This design was run with modified .lib files in place of the original ASAP7 PDK's. Gate delays, capacitances and power were changed (see the excerpt below), so these are not the results of the original ASAP7. The PDK's .lef, .gds and wire RC files are unchanged.

==> config.mk <==
export PLATFORM = asap7
export DESIGN_NAME = accumulator_sequencer
export DESIGN_NICKNAME = d
export VERILOG_FILES = /design/src/rtl/accumulator_sequencer.sv
export SDC_FILE = /design/constraint.sdc
export NUM_CORES = 1
export LEC_CHECK = 0
export BUFFER_PORTS_ARGS = -buffer_cell BUFx4_ASAP7_75t_R
export CAP_MARGIN = 10
export CELL_PAD_IN_SITES_DETAIL_PLACEMENT = 0
export CELL_PAD_IN_SITES_GLOBAL_PLACEMENT = 1
export CORE_MARGIN = 3
export CORE_UTILIZATION = 49
export CORNER = WC
export CTS_BUF_LIST = BUFx4_ASAP7_75t_R BUFx8_ASAP7_75t_R
export DETAILED_ROUTE_END_ITERATION = 16
export GPL_TIMING_DRIVEN = 0
export HOLD_SLACK_MARGIN = 3.0
export PLACE_DENSITY_LB_ADDON = 0.1
export SLEW_MARGIN = 20
export SYNTH_ARGS = -nofsm -noshare
export SYNTH_HDL_FRONTEND = slang
export SYNTH_SLANG_ARGS = --single-unit
export WC_NLDM_LIB_FILES = /design/modified/asap7sc7p5t_AO_RVT_SS_nldm_211120.lib /design/modified/asap7sc7p5t_INVBUF_RVT_SS_nldm_220122.lib /design/modified/asap7sc7p5t_OA_RVT_SS_nldm_211120.lib /design/modified/asap7sc7p5t_SIMPLE_RVT_SS_nldm_211120.lib /design/modified/asap7sc7p5t_SEQ_RVT_SS_nldm_220123.lib
==> constraint.sdc <==
# times in ps, capacitances in fF
create_clock -name clock -period 1110 [get_ports clock]
set_input_delay 222 -clock clock [delete_from_list [all_inputs] [get_ports clock]]
set_output_delay 222 -clock clock [all_outputs]
set_load 5 [all_outputs]
==> src/rtl/accumulator_sequencer.sv <==
// Accumulator/flag register stage around an 8-bit adder/subtractor.
// Handles LOAD/ADD/SUB in one cycle and an 8x8 shift-and-add multiply in eight.
module accumulator_sequencer (
  input  logic       clock,
  input  logic       reset_n,
  input  logic       op_valid,
  output logic       op_ready,
  input  logic [0:2] op,
  input  logic [0:7] operand,
  output logic [0:7] acc,
  output logic [0:7] acc_hi,
  output logic       carry_flag,
  output logic       zero_flag,
  output logic       busy,
  output logic       done
);

  typedef enum logic [1:0] {StIdle, StExec, StMul, StDone} state_e;

  localparam logic [2:0] OpLoad = 3'd1;
  localparam logic [2:0] OpAdd  = 3'd2;
  localparam logic [2:0] OpSub  = 3'd3;
  localparam logic [2:0] OpMul  = 3'd4;

  state_e     state_q, state_d;
  logic [2:0] op_q, op_d;
  logic [7:0] b_q, b_d;
  logic [7:0] acc_q, acc_d;
  logic [7:0] acc_hi_q, acc_hi_d;
  logic       carry_q, carry_d;
  logic       zero_q, zero_d;
  logic [2:0] cnt_q, cnt_d;

  // Ports use [0:N-1] with index 0 as LSB; internal state is plain [N-1:0] numeric.
  logic [2:0] op_num;
  logic [7:0] operand_num;

  always_comb begin
    op_num      = '0;
    operand_num = '0;
    for (int i = 0; i < 3; i++) op_num[i] = op[i];
    for (int i = 0; i < 8; i++) operand_num[i] = operand[i];
  end

  always_comb begin
    acc    = '0;
    acc_hi = '0;
    for (int i = 0; i < 8; i++) begin
      acc[i]    = acc_q[i];
      acc_hi[i] = acc_hi_q[i];
    end
  end

  assign carry_flag = carry_q;
  assign zero_flag  = zero_q;
  assign op_ready   = (state_q == StIdle);
  assign busy       = (state_q == StExec) || (state_q == StMul);
  assign done       = (state_q == StDone);

  // Shared adder/subtractor: A is acc in EXEC and acc_hi in MUL.
  logic [7:0]  add_a;
  logic [7:0]  add_b;
  logic        add_sub;
  logic [8:0]  add_res;
  logic [15:0] mul_next;

  always_comb begin
    add_a    = (state_q == StMul) ? acc_hi_q : acc_q;
    add_sub  = (state_q == StExec) && (op_q == OpSub);
    add_b    = add_sub ? ~b_q : b_q;
    add_res  = {1'b0, add_a} + {1'b0, add_b} + {8'd0, add_sub};
    mul_next = acc_q[0] ? {add_res[8], add_res[7:0], acc_q[7:1]}
                        : {1'b0, acc_hi_q, acc_q[7:1]};
  end

  always_comb begin
    state_d  = state_q;
    op_d     = op_q;
    b_d      = b_q;
    acc_d    = acc_q;
    acc_hi_d = acc_hi_q;
    carry_d  = carry_q;
    zero_d   = zero_q;
    cnt_d    = cnt_q;

    unique case (state_q)
      StIdle: begin
        if (op_valid) begin
          op_d = op_num;
          b_d  = operand_num;
          if (op_num == OpMul) begin
            state_d  = StMul;
            acc_hi_d = '0;
            cnt_d    = '0;
          end else begin
            state_d = StExec;
          end
        end
      end
      StExec: begin
        state_d = StDone;
        case (op_q)
          OpLoad: begin
            acc_d   = b_q;
            carry_d = 1'b0;
            zero_d  = (b_q == 8'd0);
          end
          OpAdd, OpSub: begin
            acc_d   = add_res[7:0];
            carry_d = add_res[8];
            zero_d  = (add_res[7:0] == 8'd0);
          end
          default: ;
        endcase
      end
      StMul: begin
        {acc_hi_d, acc_d} = mul_next;
        cnt_d             = cnt_q + 3'd1;
        if (cnt_q == 3'd7) begin
          carry_d = (mul_next[15:8] != 8'd0);
          zero_d  = (mul_next == 16'd0);
          state_d = StDone;
        end
      end
      StDone: state_d = StIdle;
      default: state_d = StIdle;
    endcase
  end

  always_ff @(posedge clock) begin
    if (!reset_n) begin
      state_q  <= StIdle;
      op_q     <= '0;
      b_q      <= '0;
      acc_q    <= '0;
      acc_hi_q <= '0;
      carry_q  <= 1'b0;
      zero_q   <= 1'b1;
      cnt_q    <= '0;
    end else begin
      state_q  <= state_d;
      op_q     <= op_d;
      b_q      <= b_d;
      acc_q    <= acc_d;
      acc_hi_q <= acc_hi_d;
      carry_q  <= carry_d;
      zero_q   <= zero_d;
      cnt_q    <= cnt_d;
    end
  end

endmodule

==> asap7_excerpts/config.mk <==
# Some lines of asap7/config.mk
# A value set with ?= is a default, which the design's own settings replace.
export DONT_USE_CELLS          = *x1p*_ASAP7* *xp*_ASAP7*
export DONT_USE_CELLS          += SDF* ICG*
export IO_PLACER_H             ?= M4
export IO_PLACER_V             ?= M5
export PLACE_DENSITY ?= 0.60
export MIN_ROUTING_LAYER       ?= M2
export MIN_CLK_ROUTING_LAYER   ?= M4
export MAX_ROUTING_LAYER       ?= M7
==> asap7_excerpts/tech.lef <==
# Some lines of asap7/lef/asap7_tech_1x_201209.lef
LAYER M1
  TYPE ROUTING ;
  DIRECTION VERTICAL ;
  PITCH 0.036 ;
  WIDTH 0.018 ;
END M1
LAYER M2
  TYPE ROUTING ;
  DIRECTION HORIZONTAL ;
  WIDTH 0.018 ;
  PITCH 0.045 0.036 ;
END M2
LAYER M3
  TYPE ROUTING ;
  DIRECTION VERTICAL ;
  PITCH 0.036 ;
  WIDTH 0.018 ;
END M3
LAYER M4
  TYPE ROUTING ;
  DIRECTION HORIZONTAL ;
  PITCH 0.048 ;
  WIDTH 0.024 ;
END M4
LAYER M5
  TYPE ROUTING ;
  DIRECTION VERTICAL ;
  PITCH 0.048 ;
  WIDTH 0.024 ;
END M5
LAYER M6
  TYPE ROUTING ;
  DIRECTION HORIZONTAL ;
  PITCH 0.064 ;
  WIDTH 0.032 ;
END M6
LAYER M7
  TYPE ROUTING ;
  DIRECTION VERTICAL ;
  PITCH 0.064 ;
  WIDTH 0.032 ;
  TYPE ROUTING ;
  DIRECTION VERTICAL ;
END M7
# Some lines of asap7/lef/asap7sc7p5t_28_R_1x_220121a.lef
SITE asap7sc7p5t
  CLASS CORE ;
  SIZE 0.054 BY 0.270 ;
END asap7sc7p5t
==> asap7_excerpts/setRC.tcl <==
# Some lines of asap7/setRC.tcl
# kohm/um and fF/um, for estimates until the routed wires are extracted.
set_layer_rc -layer M2 -resistance 4.62311E-02 -capacitance 1.84542E-01
set_layer_rc -layer M3 -resistance 3.63251E-02 -capacitance 1.53955E-01
set_layer_rc -layer M4 -resistance 2.03083E-02 -capacitance 1.89434E-01
set_layer_rc -layer M5 -resistance 1.93005E-02 -capacitance 1.71593E-01
set_layer_rc -layer M6 -resistance 1.18619E-02 -capacitance 1.76146E-01
set_layer_rc -layer M7 -resistance 1.25311E-02 -capacitance 1.47030E-01
set_wire_rc -signal -resistance 3.23151E-02 -capacitance 1.73323E-01
set_wire_rc -clock -resistance 5.13971E-02 -capacitance 1.44549E-01
==> asap7_excerpts/modified/cells.lib <==
/* modified .lib (not the original values) */
/* Excerpt of the modified library that the flow read. Cells: for some kinds of gate, the type with
   the most total area after synthesis of the first run. It also covers part of the worst setup path
   after synthesis of the first run. Delay tables are given for some arcs of that path, cut to the
   rows and columns near its slews and loads. Where several tables fit an arc's edges, the slowest
   sets its delay; tables that set no delay on this path are left out. The other tables are samples,
   cut to their first index points. Units and nominal conditions, the same in each file, are given
   once. Other cells, attributes and tables are omitted. */
/* /design/modified/asap7sc7p5t_AO_RVT_SS_nldm_211120.lib (modified) */
library (asap7sc7p5t_AO_RVT_SS_nldm_211120) {
  delay_model : table_lookup;
  capacitive_load_unit (1,ff);
  leakage_power_unit : "1pW";
  time_unit : "1ps";
  voltage_unit : "1V";
  nom_voltage : 0.63;
  lu_table_template (delay_template_7x7_x1) {
    variable_1 : input_net_transition;
    variable_2 : total_output_net_capacitance;
  }
  power_lut_template (power_template_7x7_x1) {
    variable_1 : input_transition_time;
    variable_2 : total_output_net_capacitance;
  }
  cell (AO21x1_ASAP7_75t_R) {
    area : 0.08748;
    leakage_power () {
      value : 2568.87;
    }
    pin (Y) {
      direction : output;
      function : "(A1 * A2) + (B)";
      max_capacitance : 46.08;
      internal_power () {
        related_pin : "B";
        when : "(!A1 * !A2)";
        rise_power (power_template_7x7_x1) {
          index_1 ("5, 10");
          index_2 ("0.72, 1.44, 2.88");
          values ( \
            "0.042935, 0.0443435, 0.0454199", \
            "0.0416914, 0.0431543, 0.0443324" \
          );
        }
      }
    }
    pin (A1) {
      direction : input;
      capacitance : 0.627697;
    }
    pin (A2) {
      direction : input;
      capacitance : 0.644467;
    }
    pin (B) {
      direction : input;
      capacitance : 0.645552;
    }
  }
  cell (AOI21x1_ASAP7_75t_R) {
    area : 0.11664;
    pin (Y) {
      direction : output;
      function : "(!A1 * !B) + (!A2 * !B)";
      max_capacitance : 23.04;
      timing () {
        related_pin : "A1";
        timing_sense : negative_unate;
        timing_type : combinational;
        cell_rise (delay_template_7x7_x1) {
          index_1 ("20, 40");
          index_2 ("0.36, 0.72, 1.44");
          values ( \
            "19.9736, 23.3237, 29.5504", \
            "23.656, 27.7902, 35.0899" \
          );
        }
      }
    }
    pin (A1) {
      direction : input;
      capacitance : 1.25593;
    }
    pin (A2) {
      direction : input;
      capacitance : 1.08013;
    }
    pin (B) {
      direction : input;
      capacitance : 1.30095;
    }
  }
}
/* /design/modified/asap7sc7p5t_INVBUF_RVT_SS_nldm_220122.lib (modified) */
library (asap7sc7p5t_INVBUF_RVT_SS_nldm_211120) {
  lu_table_template (delay_template_7x7_x1) {
    variable_1 : input_net_transition;
    variable_2 : total_output_net_capacitance;
  }
  cell (BUFx2_ASAP7_75t_R) {
    area : 0.0729;
    leakage_power () {
      value : 5337.1;
    }
    pin (Y) {
      direction : output;
      function : "A";
      max_capacitance : 92.16;
    }
    pin (A) {
      direction : input;
      capacitance : 0.541955;
    }
  }
  cell (BUFx6f_ASAP7_75t_R) {
    area : 0.1458;
    pin (Y) {
      direction : output;
      function : "A";
      max_capacitance : 184.32;
      timing () {
        related_pin : "A";
        timing_sense : positive_unate;
        timing_type : combinational;
        cell_fall (delay_template_7x7_x1) {
          index_1 ("20, 40, 80");
          index_2 ("2.88, 5.76, 11.52");
          values ( \
            "31.9771, 35.7337, 42.0003", \
            "39.6146, 43.3968, 49.6305", \
            "50.861, 54.9276, 61.5333" \
          );
        }
      }
    }
    pin (A) {
      direction : input;
      capacitance : 1.19759;
    }
  }
  cell (INVx1_ASAP7_75t_R) {
    area : 0.04374;
    leakage_power () {
      value : 975.878;
    }
    pin (Y) {
      direction : output;
      function : "!A";
      max_capacitance : 46.08;
      timing () {
        related_pin : "A";
        timing_sense : negative_unate;
        timing_type : combinational;
        cell_rise (delay_template_7x7_x1) {
          index_1 ("20, 40");
          index_2 ("1.44, 2.88, 5.76");
          values ( \
            "17.4251, 25.5046, 41.502", \
            "23.3388, 32.108, 48.1517" \
          );
        }
      }
    }
    pin (A) {
      direction : input;
      capacitance : 0.497739;
    }
  }
}
/* /design/modified/asap7sc7p5t_OA_RVT_SS_nldm_211120.lib (modified) */
library (asap7sc7p5t_OA_RVT_SS_nldm_211120) {
  lu_table_template (delay_template_7x7_x1) {
    variable_1 : input_net_transition;
    variable_2 : total_output_net_capacitance;
  }
  power_lut_template (power_template_7x7_x1) {
    variable_1 : input_transition_time;
    variable_2 : total_output_net_capacitance;
  }
  cell (OA211x2_ASAP7_75t_R) {
    area : 0.11664;
    leakage_power () {
      value : 6038.3;
    }
    pin (Y) {
      direction : output;
      function : "(A1 * B * C) + (A2 * B * C)";
      max_capacitance : 92.16;
      internal_power () {
        related_pin : "C";
        when : "(!A1 * A2 * B)";
        rise_power (power_template_7x7_x1) {
          index_1 ("5, 10, 20");
          index_2 ("1.44, 2.88, 5.76");
          values ( \
            "0.0821963, 0.0843503, 0.0874129", \
            "0.0818098, 0.0839701, 0.0870612", \
            "0.0811292, 0.0834611, 0.0865089" \
          );
        }
      }
    }
    pin (A1) {
      direction : input;
      capacitance : 0.538496;
    }
    pin (A2) {
      direction : input;
      capacitance : 0.57287;
    }
    pin (B) {
      direction : input;
      capacitance : 0.434281;
    }
    pin (C) {
      direction : input;
      capacitance : 0.446436;
    }
  }
  cell (OA31x2_ASAP7_75t_R) {
    area : 0.2187;
    pin (Y) {
      direction : output;
      function : "(A1 * B1) + (A2 * B1) + (A3 * B1)";
      max_capacitance : 92.16;
      timing () {
        related_pin : "B1";
        timing_sense : positive_unate;
        timing_type : combinational;
        when : "(A1 * !A2 * !A3)";
        cell_fall (delay_template_7x7_x1) {
          index_1 ("10, 20, 40");
          index_2 ("1.44, 2.88, 5.76");
          values ( \
            "59.0365, 67.6868, 81.2196", \
            "63.9612, 72.612, 86.1395", \
            "74.6024, 83.235, 96.7595" \
          );
        }
      }
    }
    pin (A1) {
      direction : input;
      capacitance : 0.977168;
    }
    pin (A2) {
      direction : input;
      capacitance : 0.982237;
    }
    pin (A3) {
      direction : input;
      capacitance : 1.19487;
    }
    pin (B1) {
      direction : input;
      capacitance : 0.554728;
    }
  }
}
/* /design/modified/asap7sc7p5t_SIMPLE_RVT_SS_nldm_211120.lib (modified) */
library (asap7sc7p5t_SIMPLE_RVT_SS_nldm_211120) {
  lu_table_template (delay_template_7x7_x1) {
    variable_1 : input_net_transition;
    variable_2 : total_output_net_capacitance;
  }
  cell (AND2x2_ASAP7_75t_R) {
    area : 0.08748;
    leakage_power () {
      value : 6481.78;
    }
    pin (Y) {
      direction : output;
      function : "(A * B)";
      max_capacitance : 92.16;
    }
    pin (A) {
      direction : input;
      capacitance : 0.487771;
    }
    pin (B) {
      direction : input;
      capacitance : 0.534523;
    }
  }
  cell (AND5x1_ASAP7_75t_R) {
    area : 0.11664;
    pin (Y) {
      direction : output;
      function : "(A * B * C * D * E)";
      max_capacitance : 368.64;
      timing () {
        related_pin : "D";
        timing_sense : positive_unate;
        timing_type : combinational;
        cell_fall (delay_template_7x7_x1) {
          index_1 ("20, 40, 80");
          index_2 ("5.76, 11.52, 23.04");
          values ( \
            "72.2562, 104.67, 168.959", \
            "80.7102, 113.119, 177.409", \
            "95.2538, 127.693, 191.978" \
          );
        }
      }
    }
    pin (A) {
      direction : input;
      capacitance : 0.524316;
    }
    pin (B) {
      direction : input;
      capacitance : 0.472064;
    }
    pin (C) {
      direction : input;
      capacitance : 0.470621;
    }
    pin (D) {
      direction : input;
      capacitance : 0.470307;
    }
    pin (E) {
      direction : input;
      capacitance : 0.511748;
    }
  }
  cell (FAx1_ASAP7_75t_R) {
    area : 0.20412;
    pin (CON) {
      direction : output;
      function : "(!A * !B) + (!A * !CI) + (!B * !CI)";
      max_capacitance : 46.08;
      timing () {
        related_pin : "CI";
        timing_sense : negative_unate;
        timing_type : combinational;
        when : "(A * !B)";
        cell_fall (delay_template_7x7_x1) {
          index_1 ("20, 40");
          index_2 ("1.44, 2.88, 5.76");
          values ( \
            "27.9164, 39.3991, 62.0284", \
            "34.0501, 45.2658, 68.2204" \
          );
        }
      }
    }
    pin (SN) {
      direction : output;
      function : "(A * B * !CI) + (A * !B * CI) + (!A * B * CI) + (!A * !B * !CI)";
      max_capacitance : 46.08;
    }
    pin (A) {
      direction : input;
      capacitance : 2.0177;
    }
    pin (B) {
      direction : input;
      capacitance : 2.20772;
    }
    pin (CI) {
      direction : input;
      capacitance : 1.67532;
    }
  }
  cell (MAJx2_ASAP7_75t_R) {
    area : 0.13122;
    leakage_power () {
      value : 5838.71;
    }
    pin (Y) {
      direction : output;
      function : "(A * B) + (A * C) + (B * C)";
      max_capacitance : 92.16;
    }
    pin (A) {
      direction : input;
      capacitance : 0.667056;
    }
    pin (B) {
      direction : input;
      capacitance : 1.25548;
    }
    pin (C) {
      direction : input;
      capacitance : 1.05915;
    }
  }
  cell (NAND2x1_ASAP7_75t_R) {
    area : 0.08748;
    leakage_power () {
      value : 2712.93;
    }
    pin (Y) {
      direction : output;
      function : "(!A) + (!B)";
      max_capacitance : 46.08;
      timing () {
        related_pin : "A";
        timing_sense : negative_unate;
        timing_type : combinational;
        cell_rise (delay_template_7x7_x1) {
          index_1 ("5, 10");
          index_2 ("0.72, 1.44");
          values ( \
            "20.8328, 27.4385", \
            "23.1211, 29.7836" \
          );
        }
      }
    }
    pin (A) {
      direction : input;
      capacitance : 1.12838;
    }
    pin (B) {
      direction : input;
      capacitance : 1.12782;
    }
  }
  cell (NOR2x1_ASAP7_75t_R) {
    area : 0.08748;
    leakage_power () {
      value : 2353.4;
    }
    pin (Y) {
      direction : output;
      function : "(!A * !B)";
      max_capacitance : 46.08;
      timing () {
        related_pin : "A";
        timing_sense : negative_unate;
        timing_type : combinational;
        cell_rise (delay_template_7x7_x1) {
          index_1 ("5, 10");
          index_2 ("0.72, 1.44, 2.88");
          values ( \
            "16.4547, 21.9419, 32.7963", \
            "18.3806, 23.9085, 34.8075" \
          );
        }
      }
    }
    pin (A) {
      direction : input;
      capacitance : 0.836782;
    }
    pin (B) {
      direction : input;
      capacitance : 0.850532;
    }
  }
  cell (OR3x1_ASAP7_75t_R) {
    area : 0.08748;
    leakage_power () {
      value : 2054.98;
    }
    pin (Y) {
      direction : output;
      function : "(A) + (B) + (C)";
      max_capacitance : 46.08;
    }
    pin (A) {
      direction : input;
      capacitance : 0.626064;
    }
    pin (B) {
      direction : input;
      capacitance : 0.582429;
    }
    pin (C) {
      direction : input;
      capacitance : 0.583023;
    }
  }
  cell (OR5x1_ASAP7_75t_R) {
    area : 0.11664;
    pin (Y) {
      direction : output;
      function : "(A) + (B) + (C) + (D) + (E)";
      max_capacitance : 46.08;
      timing () {
        related_pin : "D";
        timing_sense : positive_unate;
        timing_type : combinational;
        cell_fall (delay_template_7x7_x1) {
          index_1 ("5, 10, 20");
          index_2 ("0.72, 1.44, 2.88");
          values ( \
            "82.0643, 90.4253, 103.62", \
            "83.3911, 91.7534, 104.944", \
            "85.6933, 94.0538, 107.257" \
          );
        }
      }
    }
    pin (A) {
      direction : input;
      capacitance : 0.550686;
    }
    pin (B) {
      direction : input;
      capacitance : 0.495602;
    }
    pin (C) {
      direction : input;
      capacitance : 0.493841;
    }
    pin (D) {
      direction : input;
      capacitance : 0.4953;
    }
    pin (E) {
      direction : input;
      capacitance : 0.537704;
    }
  }
  cell (XNOR2x2_ASAP7_75t_R) {
    area : 0.16038;
    leakage_power () {
      value : 7281.51;
    }
    pin (Y) {
      direction : output;
      function : "(A * B) + (!A * !B)";
      max_capacitance : 92.16;
      timing () {
        related_pin : "A";
        timing_sense : positive_unate;
        timing_type : combinational;
        when : "B";
        cell_rise (delay_template_7x7_x1) {
          index_1 ("5, 10, 20");
          index_2 ("1.44, 2.88");
          values ( \
            "37.0598, 43.8992", \
            "38.5978, 45.4396", \
            "41.6291, 48.4584" \
          );
        }
      }
    }
    pin (A) {
      direction : input;
      capacitance : 0.75784;
    }
    pin (B) {
      direction : input;
      capacitance : 0.721384;
    }
  }
}
/* /design/modified/asap7sc7p5t_SEQ_RVT_SS_nldm_220123.lib (modified) */
library (asap7sc7p5t_SEQ_RVT_SS_nldm_220123) {
  lu_table_template (delay_template_7x7) {
    variable_1 : input_net_transition;
    variable_2 : total_output_net_capacitance;
  }
  power_lut_template (passive_power_template_7x1) {
    variable_1 : input_transition_time;
  }
  cell (DFFHQNx1_ASAP7_75t_R) {
    area : 0.2916;
    leakage_power () {
      value : 7618.74;
    }
    pin (QN) {
      direction : output;
      function : "IQN";
      max_capacitance : 46.08;
      timing () {
        related_pin : "CLK";
        timing_sense : non_unate;
        timing_type : rising_edge;
        cell_fall (delay_template_7x7) {
          index_1 ("5, 10");
          index_2 ("1.44, 2.88, 5.76");
          values ( \
            "97.3369, 113.815, 137.805", \
            "99.6157, 116.11, 140.107" \
          );
        }
      }
    }
    pin (CLK) {
      direction : input;
      capacitance : 0.527033;
      internal_power () {
        when : "(!D * !QN)";
        fall_power (passive_power_template_7x1) {
          index_1 ("5, 10");
          values ( \
            "0.297859, 0.296471" \
          );
        }
      }
    }
    pin (D) {
      direction : input;
      capacitance : 0.619177;
    }
    ff (IQN,IQNN) {
      clocked_on : "CLK";
      next_state : "!D";
    }
  }
}
(results with the modified .lib)
The excerpt's cells in the synthesized netlist of the first run.
Instances and area: DFFHQNx1 (number 34, area 9.914 um2); OA211x2 (number 32, area 3.732 um2); OA31x2 (number 13, area 2.843 um2); AO21x1 (number 25, area 2.187 um2); OR3x1 (number 21, area 1.837 um2); AND2x2 (number 20, area 1.750 um2); XNOR2x2 (number 10, area 1.604 um2); INVx1 (number 36, area 1.575 um2); NAND2x1 (number 18, area 1.575 um2); NOR2x1 (number 13, area 1.137 um2); AOI21x1 (number 9, area 1.050 um2); BUFx2 (number 14, area 1.021 um2); BUFx6f (number 6, area 0.875 um2); AND5x1 (number 5, area 0.583 um2); MAJx2 (number 2, area 0.262 um2); OR5x1 (number 2, area 0.233 um2); FAx1 (number 1, area 0.204 um2); other types (36) (number 149, area 18.254 um2); all cells (number 410, area 50.636 um2).

Slew, load and delay along the worst setup path after synthesis of the first run. OpenSTA, ideal clock, no wires.

Path type: flip-flop to flip-flop. Clock arrival at the launching flip-flop: 0.0 ps.

Arcs: DFFHQNx1 (pins CLK -> QN, edge in and out rise -> fall, input slew 0.0 ps, fanout 5, load capacitance 4.34 fF, cell delay 123.7 ps); OR2x2 (pins A -> Y, edge in and out fall -> fall, input slew 86.3 ps, fanout 1, load capacitance 1.20 fF, cell delay 61.3 ps); BUFx6f (pins A -> Y, edge in and out fall -> fall, input slew 22.0 ps, fanout 10, load capacitance 9.27 fF, cell delay 40.3 ps); OR4x1 (pins D -> Y, edge in and out fall -> fall, input slew 25.3 ps, fanout 1, load capacitance 0.55 fF, cell delay 69.7 ps); OA31x2 (pins B1 -> Y, edge in and out fall -> fall, input slew 25.8 ps, fanout 2, load capacitance 1.03 fF, cell delay 64.6 ps); INVx1 (pins A -> Y, edge in and out fall -> rise, input slew 26.0 ps, fanout 1, load capacitance 1.67 fF, cell delay 20.5 ps); FAx1 (pins CI -> CON, edge in and out rise -> fall, input slew 26.6 ps, fanout 5, load capacitance 2.90 fF, cell delay 41.5 ps); OA211x2 (pins C -> Y, edge in and out fall -> fall, input slew 67.1 ps, fanout 2, load capacitance 1.16 fF, cell delay 107.4 ps); OR3x1 (pins B -> Y, edge in and out fall -> fall, input slew 32.7 ps, fanout 2, load capacitance 1.98 fF, cell delay 67.6 ps); OA22x2 (pins A2 -> Y, edge in and out fall -> fall, input slew 38.7 ps, fanout 4, load capacitance 2.91 fF, cell delay 74.4 ps); AND5x1 (pins D -> Y, edge in and out fall -> fall, input slew 37.9 ps, fanout 1, load capacitance 0.58 fF, cell delay 50.7 ps); OR4x1 (pins B -> Y, edge in and out fall -> fall, input slew 16.1 ps, fanout 3, load capacitance 1.69 fF, cell delay 75.0 ps); OR2x2 (pins A -> Y, edge in and out fall -> fall, input slew 38.7 ps, fanout 1, load capacitance 0.50 fF, cell delay 47.9 ps); OR5x1 (pins D -> Y, edge in and out fall -> fall, input slew 15.5 ps, fanout 1, load capacitance 1.26 fF, cell delay 90.9 ps); AOI21x1 (pins A1 -> Y, edge in and out fall -> rise, input slew 38.0 ps, fanout 1, load capacitance 0.62 fF, cell delay 26.2 ps).

Data arrival time: 961.7 ps. Data required time: 1072.4 ps. Path slack: 110.6 ps.

(results with the modified .lib)
==> flow_summary.ini, run 1 <==
[run_status]
status = finished clean

[worst_setup_path]
worstPathMaxFanout = 10
criticalPathCategory = flip-flop to flip-flop
r2r-start = op_q[0]$_SDFFE_PN0P_
r2r_end = zero_flag$_SDFFE_PN1P_
critPathLaunchType = flip-flop
reg2reg_depth = 14
cp_data_required_time_ps = 1174
r2r_setup_slack_ps = 31
arrival_ps = 1143
endpoint_kind = flip-flop

[synthesis]
synth_warnings = 1
synth_nets = 425
yosys_most_used_dff = DFFHQNx1
synthCells = 410
ys_seq_elements = 34
synthArstFlopShare_pct = 0
avgSynthCellArea_um2 = 0.1235
yosysSeqAreaShare_pct = 19.58
syn_area_um2 = 50.64
synthDistinctLibCells = 53

[cells_and_area]
drive_above_1_share_pct = 45.58
nNetsFinal = 466
fin_util_pct = 58.04
fillers = 560
area_growth_pct = 12.50
seq_area_um2 = 9.929
n_antenna_cell = 0
multiInputGateArea_um2 = 35.82

[clocking]
cts_sinks = 34
clk_pin_slew_ps = 39
cts_resized = 0
numCtsBuffers = 5
holdBufCountCts = 0
cts_buffer_depth = 2
clock_latency_ps = 93
cts_htree_levels = 2
cts_tree = built
postCtsSetupRepairBufs = 0
cts-root-buf = BUFx4

[floorplanning]
die-area_um2 = 261.3
fp-row-count = 36
die_height_um = 16.17
die_w_um = 16.17
start_util_pct = 51.59
ios = 35
coreArea_um2 = 98.15

[grt]
grt_pass1_wl_um = 2155
grt_max_degree = 11
grt-ovfl-total = 0
grt_use_total_pct = 6.399
grt_pass1_vias = 3878

[sta]
fin_skew_ps = 7.008
fin_crit_sh_pct = 97.22
tightestPinTransition_ps = 148.1
slew_headroom_pct = 53.72
setup_viol = 0
hold_viol = 0
clock.fmax_ghz = 0.9266
rsz0062_at_grt = false
finalCriticalPeriod_ps = 1079
finalSetupTns_ps = 0
slew_violations = 0

[route]
antenna_left = 0
drc = 0
routed-wl-m4_um = 193
wl_m3_um = 711
wl_m2_um = 493
vias = 4443
via_per_inst = 8.479
drtIter0Drc = 149
top_layer = M7
dr.pass1.iters = 4
finalWirelength_um = 1441
wl_per_cell_um = 2.750

[job]
drv_cap = 0

[worst_hold_path]
hold_class = flip-flop to flip-flop
whs_path_depth = 2
hold_path_end = zero_flag$_SDFFE_PN1P_
hold_start = zero_flag$_SDFFE_PN1P_

[pwr]
design_power_total_uw = 97.89
max-vdd-ir-drop_mv = 0.6195
power.density_nw_per_um2 = 1718
p_leak_nw = 1839

[placement]
place.gp.congestion = 0.6046
hpwl_um = 1140
io_buffer_count = 34
==> cells by family (layout without fill, tap and decap cells) <==
group,count (synthesis),count (layout),synth area share [%]
and+or+nand+nor,146,146,28.36
buffers and inverters,68,110,9.675
DFF,34,34,19.58
AOI/OAI and AO/OA,146,146,37.32
adders and majority gates,3,3,0.9214
xor gates and xnor gates,13,13,4.146
==> metal layers <==
| metal | vias to the layer above | global-route usage [%] |
|---|---|---|
| M1 | 1622 | - |
| M2 | 2430 | 13.71 |
| M3 | 341 | 13.11 |
| M4 | 45 | 2.594 |
| M5 | 3 | 1.460 |
| M6 | 2 | 0 |
| M7 | - | 0 |
==> flip-flops by register name (all words and copies together), names as in the netlist <==
name        cells
zero_flag       1
carry_flag      1
acc_q           8
b_q             8
op_q            3
state_q         2
cnt_q           3
acc_hi_q        8
==> cell usage after synthesis, types with 4 or more instances <==
cell | count | share of area, %
AND2x2 | 20 | 3.5
AND3x1 | 15 | 2.6
AND4x1 | 17 | 3.4
AND5x1 | 5 | 1.2
AO21x1 | 25 | 4.3
AO221x1 | 6 | 1.7
AO32x1 | 7 | 1.6
AOI211x1 | 4 | 1.4
AOI21x1 | 9 | 2.1
AOI221x1 | 4 | 1.6
BUFx2 | 14 | 2.0
BUFx6f | 6 | 1.7
DFFHQNx1 | 34 | 20
INVx1 | 36 | 3.1
NAND2x1 | 18 | 3.1
NOR2x1 | 13 | 2.2
OA211x2 | 32 | 7.4
OA21x2 | 24 | 4.8
OA31x2 | 13 | 5.6
OAI21x1 | 4 | 0.92
OAI22x1 | 5 | 1.4
OR2x2 | 8 | 1.4
OR3x1 | 21 | 3.6
OR4x1 | 14 | 2.8
XNOR2x2 | 10 | 3.2
==> placed cells by master (no fill, tap or decap), types with 3 or more instances in the layout <==
| master | count |
|---|---|
| BUFx6f | 6 |
| OAI22x1 | 5 |
| XNOR2x2 | 10 |
| OR2x2 | 8 |
| AND4x1 | 17 |
| OA31x2 | 13 |
| AO221x1 | 6 |
| AOI211x1 | 4 |
| AND3x1 | 15 |
| OR3x1 | 21 |
| BUFx4 | 40 |
| OA211x2 | 32 |
| AOI221x1 | 4 |
| INVx1 | 36 |
| BUFx4f | 3 |
| AND2x2 | 20 |
| OAI21x1 | 4 |
| DFFHQNx1 | 33 |
| AOI21x1 | 9 |
| NAND2x1 | 18 |
| AO32x1 | 7 |
| BUFx2 | 14 |
| BUFx3 | 3 |
| AND5x1 | 5 |
| INVx2 | 4 |
| OA22x2 | 3 |
| OR4x1 | 14 |
| NOR2x1 | 13 |
| AO21x1 | 25 |
| OA21x2 | 24 |
==> worst max path at each step <==
stage / start / endpoint / slack (ps) / cells past startpoint
final: op_q[0]$_SDFFE_PN0P_ / zero_flag$_SDFFE_PN1P_ / 31 / 14
after global routing: op_q[0]$_SDFFE_PN0P_ / zero_flag$_SDFFE_PN1P_ / 5 / 14
after CTS: state_q[1]$_SDFFE_PN0P_ / zero_flag$_SDFFE_PN1P_ / 22 / 13
after detailed placement: state_q[1]$_SDFFE_PN0P_ / zero_flag$_SDFFE_PN1P_ / 32 / 13
after global placement: state_q[1]$_SDFFE_PN0P_ / zero_flag$_SDFFE_PN1P_ / 35 / 13
after floorplan: op_q[0]$_SDFFE_PN0P_ / zero_flag$_SDFFE_PN1P_ / 111 / 14
==> stage by stage <==
| stage | area (um^2) | hold slack [ps] | setup WS (ps) | std cells |
|---|---|---|---|---|
| floorplan | 50.64 | 133.9 | 110.6 | 410 |
| global placement | 56.21 | 139.4 | 34.62 | 516 |
| detailed placement | 56.21 | 144.2 | 32.28 | 516 |
| CTS | 56.95 | 144.3 | 22.13 | 524 |
| global route | 56.96 | 148.6 | 5.422 | 524 |
| finish | 56.96 | 145.6 | 30.81 | 524 |
==> where the power goes <==
group	total, mW	switching, mW	leakage (nW)	internal [mW]
sequential	0.0240	0.00262	222	0.0211
combinational	0.0561	0.0351	1590	0.0194
clock	0.0178	0.0110	30.5	0.00680
total	0.0979	0.0487	1840	0.0474
==> final cells by class <==
cell class	instances	area share, %
multi-input combinational	308	62.89
sequential	34	17.43
timing repair buffer	34	6.092
buffer	28	5.324
tap	72	3.686
inverter	40	3.276
clock buffer	6	1.075
clock inverter	2	0.2304
==> worst max-delay path, stage by stage, from the launching register on <==
cell and delay [ps]:
DFFHQNx1 145, OR2x2 63, BUFx6f 42, OR4x1 72, OA31x2 67, INVx1 21, FAx1 50, OA211x2 118
OR3x1 70, OAI22x1 52, NOR3x1 58, OA31x2 70, OR5x1 86, OR5x1 99, AOI21x1 33
(Power assumes the default switching activity.)
==> run 2: changes to the inputs <==
--- a/config.mk
+++ b/config.mk
@@ -14,9 +14,10 @@
 export CORNER = WC
 export CTS_BUF_LIST = BUFx4_ASAP7_75t_R BUFx8_ASAP7_75t_R
 export DETAILED_ROUTE_END_ITERATION = 16
+export GPL_ROUTABILITY_DRIVEN = 0
 export GPL_TIMING_DRIVEN = 0
 export HOLD_SLACK_MARGIN = 3.0
-export PLACE_DENSITY_LB_ADDON = 0.1
+export PLACE_DENSITY = 0.89
 export SLEW_MARGIN = 20
 export SYNTH_ARGS = -nofsm -noshare
 export SYNTH_HDL_FRONTEND = slang
(results with the modified .lib)
==> flow_summary.ini, run 2 (synthesized netlist as in run 1, its figures left out) <==
[floorplanning]
die_w_um = 16.17
die-area_um2 = 261.3
start_util_pct = 51.59
ios = 35
coreArea_um2 = 98.15
fp-row-count = 36
die_height_um = 16.17

[route]
dr.pass1.iters = 4
drtIter0Drc = 145
wl_per_cell_um = 2.679
via_per_inst = 8.519
vias = 4464
drc = 0
antenna_left = 0
finalWirelength_um = 1404

[cells_and_area]
n_antenna_cell = 0
final_cell_area_um2 = 56.96
top_regs = acc_hi_q (8), acc_q (8), b_q (8)
area_growth_pct = 12.50
nNetsFinal = 466
layout_commonest_cell = BUFx4
layout.cells.non_filler = 524
fin_util_pct = 58.04
final_cell_mix = 40 x BUFx4, 36 x INVx1, 33 x DFFHQNx1, 32 x OA211x2, 25 x AO21x1
drive_above_1_share_pct = 45.58

[sta]
setup_viol = 0
fin_ws_ps = 32.12
whs_ps = 140.6
fin_crit_sh_pct = 97.11
fin_skew_ps = 5.236
tightestPinTransition_ps = 153.9
finalSetupTns_ps = 0
clock.fmax_ghz = 0.9277
slew_violations = 0
hold_viol = 0
slew_headroom_pct = 51.89
finalCriticalPeriod_ps = 1078
rsz0062_at_grt = false

[grt]
grt_pass1_vias = 3846
grt_max_degree = 11
grt_pass1_wl_um = 2073
grt-ovfl-total = 0
grt_use_total_pct = 6.112

[run_status]
status = finished clean

[clocking]
cts-root-buf = BUFx4
holdBufCountCts = 0
cts_htree_levels = 2
postCtsSetupRepairBufs = 0
numCtsBuffers = 5
cts_sinks = 34
cts_buffer_depth = 2
clk_pin_slew_ps = 40
clock_latency_ps = 92
cts_tree = built

[worst_hold_path]
hold_class = flip-flop to flip-flop

[pwr]
power_switching_uw = 48.54
clkPwrFrac_pct = 18.3
power.density_nw_per_um2 = 1716
pwr-share-comb_pct = 57.3
max-vdd-ir-drop_mv = 0.6206
intPower_uw = 47.35
swShare_pct = 49.67
design_power_total_uw = 97.73
p_leak_nw = 1839
pwr-share-seq_pct = 24.5

[placement]
io_buffer_count = 34
hpwl_um = 1115
dp_slack_ps = 34.25
dp.cells = 516
place_area_um2 = 56.21

[worst_setup_path]
worstPathMaxFanout = 10
cp_data_required_time_ps = 1175
endpoint_kind = flip-flop
criticalPathCategory = flip-flop to flip-flop
cp_top_family = simple AND/OR/NAND/NOR gates
critPathBufInv = 2
critPathLaunchType = flip-flop
slowest_delay_ps = 145
cp_slowest_cell = DFFHQNx1
arrival_ps = 1143
crit_chain = OR2x2 > BUFx6f > OR4x1 > OA31x2 > INVx1 > FAx1 > OA211x2 > OR3x1 > OAI22x1 > NOR3x1 > OA31x2 > OR5x1 > OR5x1 > AOI21x1

[job]
drv_cap = 0
run 2: cell counts in the layout (fill, tap and decap cells not counted):
No cell type changed its count.
run 2: worst paths after layout:
kind                           from                      to  slack [ps]  depth (start not counted)
min          zero_flag$_SDFFE_PN1P_  zero_flag$_SDFFE_PN1P_         141                          2
max            op_q[0]$_SDFFE_PN0P_  zero_flag$_SDFFE_PN1P_          32                         14
min reg2reg  zero_flag$_SDFFE_PN1P_  zero_flag$_SDFFE_PN1P_         141                          2
max reg2reg    op_q[0]$_SDFFE_PN0P_  zero_flag$_SDFFE_PN1P_          32                         14
run 2: worst min-delay path, cell delays in order (launching register included):
cell      delay, ps
DFFHQNx1        102
AND3x1           49
AOI21x1          20
run 2: power groups by stage:
| stage | Sequential (mW) | Combinational [mW] | Clock, mW |
|---|---|---|---|
| after floorplan | 0.0242 | 0.0454 | 0 |
| after global routing | 0.0241 | 0.0581 | 0.0187 |
| final | 0.0239 | 0.0560 | 0.0178 |
| after CTS | 0.0239 | 0.0555 | 0.0178 |
| after global placement | 0.0247 | 0.0549 | 0 |
| after detailed placement | 0.0247 | 0.0552 | 0 |
run 2: cell type report:
class,count,area (um^2)
timing repair buffer,34,3.470
sequential,34,9.929
clock buffer,6,0.6124
buffer,28,3.033
clock inverter,2,0.1312
tap,72,2.100
inverter,40,1.866
fill,548,41.19
multi-input combinational,308,35.82
run 2: layer usage:
layer | global-route usage, % | routed length (um)
M2 | 13.42 | 476
M3 | 12.50 | 683
M4 | 2.090 | 200
M5 | 1.444 | 43
M6 | 0 | 0
M7 | 0 | 0
run 2: repair_timing:
action,CTS,global route
hold endpoints to repair,0,0
setup endpoints to repair,0,1
gates resized for setup,0,1
==> run 3: changes to the inputs <==
--- a/config.mk
+++ b/config.mk
@@ -10,14 +10,15 @@
 export CELL_PAD_IN_SITES_DETAIL_PLACEMENT = 0
 export CELL_PAD_IN_SITES_GLOBAL_PLACEMENT = 1
 export CORE_MARGIN = 3
-export CORE_UTILIZATION = 49
+export CORE_UTILIZATION = 51
 export CORNER = WC
 export CTS_BUF_LIST = BUFx4_ASAP7_75t_R BUFx8_ASAP7_75t_R
 export DETAILED_ROUTE_END_ITERATION = 16
 export GPL_ROUTABILITY_DRIVEN = 0
 export GPL_TIMING_DRIVEN = 0
 export HOLD_SLACK_MARGIN = 3.0
-export PLACE_DENSITY = 0.89
+export PLACE_DENSITY = 0.92
+export SETUP_SLACK_MARGIN = 50.0
 export SLEW_MARGIN = 20
 export SYNTH_ARGS = -nofsm -noshare
 export SYNTH_HDL_FRONTEND = slang
==> constraint.sdc (replaced) <==
# times in ps, capacitances in fF
create_clock -name clock -period 1350 [get_ports clock]
set_input_delay 270 -clock clock [delete_from_list [all_inputs] [get_ports clock]]
set_output_delay 270 -clock clock [all_outputs]
set_load 5 [all_outputs]
(results with the modified .lib)
==> flow_summary.ini, run 3 (synthesized netlist as in run 1, its figures left out) <==
[floorplanning]
ios = 35
die_w_um = 15.96
start_util_pct = 52.43
die_height_um = 15.96
coreArea_um2 = 96.58
fp-row-count = 36
die-area_um2 = 254.8

[worst_setup_path]
reg2reg_depth = 13
r2r_end = zero_flag$_SDFFE_PN1P_
worstPathMaxFanout = 8
r2r-start = state_q[1]$_SDFFE_PN0P_
critPathLaunchType = flip-flop
worstSetupStartpoint = state_q[1]$_SDFFE_PN0P_
criticalPathCategory = flip-flop to flip-flop
endpoint_kind = flip-flop
cp_data_required_time_ps = 1416
arrival_ps = 1167
r2r_setup_slack_ps = 249

[pwr]
power.density_nw_per_um2 = 1402
p_leak_nw = 1833
max-vdd-ir-drop_mv = 0.5111
design_power_total_uw = 79.75

[route]
via_per_inst = 8.396
wl_per_cell_um = 2.686
drc = 0
routed-wl-m4_um = 203
wl_m2_um = 459
finalWirelength_um = 1405
wl_m3_um = 692
drtIter0Drc = 133
antenna_left = 0
vias = 4391
dr.pass1.iters = 4

[cells_and_area]
final_cell_mix = 39 x BUFx4, 36 x INVx1, 34 x DFFHQNx1, 32 x OA211x2, 25 x AO21x1
layout_commonest_cell = BUFx4
area_growth_pct = 12.32
top_regs = acc_hi_q (8), acc_q (8), b_q (8)
n_antenna_cell = 0
final_cell_area_um2 = 56.88
nNetsFinal = 466
drive_above_1_share_pct = 45.23
fin_util_pct = 58.89

[grt]
grt-ovfl-total = 0
grt_pass1_vias = 3935
grt_pass1_wl_um = 2101
grt_use_total_pct = 6.314
grt_max_degree = 11

[sta]
fin_skew_ps = 6.444
clock.fmax_ghz = 0.9080
slew_violations = 0
hold_viol = 0
slew_headroom_pct = 51.12
finalSetupTns_ps = 0
fin_crit_sh_pct = 81.58
finalCriticalPeriod_ps = 1101
whs_ps = 141.5
tightestPinTransition_ps = 156.4
setup_viol = 0
rsz0062_at_grt = false

[clocking]
clk_pin_slew_ps = 40
postCtsSetupRepairBufs = 0
cts_resized = 0
cts_tree = built
cts_htree_levels = 2
cts_sinks = 34
clock_latency_ps = 92
numCtsBuffers = 5
holdBufCountCts = 0
cts_buffer_depth = 2
cts-root-buf = BUFx4

[placement]
io_buffer_count = 34
hpwl_um = 1109
place_area_um2 = 56.21

[worst_hold_path]
hold_class = flip-flop to flip-flop
hold_path_end = zero_flag$_SDFFE_PN1P_
hold_start = zero_flag$_SDFFE_PN1P_
whs_path_depth = 2

[job]
drv_cap = 0

[run_status]
status = finished clean
-- run 3: cell types whose count changed in the layout (fill, tap and decap cells not counted), sizes merged --
| cell | change |
|---|---|
| BUF | -1 |
-- run 3: metrics by stage --
stage               instances  setup WS [ps]
floorplan                 410          350.6
global placement          516          282.5
detailed placement        516          273.1
CTS                       523          263.6
global route              523          222.9
finish                    523          248.7
-- run 3: worst max-delay path, stage by stage (launching register included) --
cell,delay [ps]
DFFHQNx1,166
NAND2x2,84
OR4x1,89
OA31x2,73
INVx1,23
FAx1,52
OA211x2,119
OR3x1,69
OAI22x1,53
NOR3x1,61
OA31x2,71
OR5x1,86
OR5x1,97
AOI21x1,31
-- run 3: worst max path at each step --
stage,to,slack [ps],depth (start not counted)
2_1_floorplan,zero_flag$_SDFFE_PN1P_,351,14
3_3_place_gp,zero_flag$_SDFFE_PN1P_,282,13
3_5_place_dp,zero_flag$_SDFFE_PN1P_,273,13
4_1_cts,zero_flag$_SDFFE_PN1P_,264,13
5_1_grt,zero_flag$_SDFFE_PN1P_,223,13
6_report,zero_flag$_SDFFE_PN1P_,249,13
-- run 3: cell type report --
cell class | instances | area, um^2
Clock buffer | 5 | 0.5103
Tap cell | 72 | 2.100
Timing Repair Buffer | 34 | 3.470
Fill cell | 545 | 39.70
Sequential cell | 34 | 9.914
Inverter | 40 | 1.866
Multi-Input combinational cell | 308 | 35.82
Clock inverter | 2 | 0.1604
Buffer | 28 | 3.033
-- run 3: power by group --
part / total [mW] / leakage (nW) / internal [mW] / switching [mW]
Clock: 0.0137 / 26.8 / 0.00479 / 0.00890
Sequential: 0.0197 / 221 / 0.0174 / 0.00215
Combinational: 0.0463 / 1590 / 0.0160 / 0.0287
Total: 0.0798 / 1830 / 0.0381 / 0.0398
-- run 3: routing by layer --
metal / share of wire [%] / track usage [%]
M2: 33 / 13.36
M3: 49 / 13.07
M4: 14 / 2.235
M5: 3.5 / 1.752
M6: 0 / 0
M7: 0 / 0
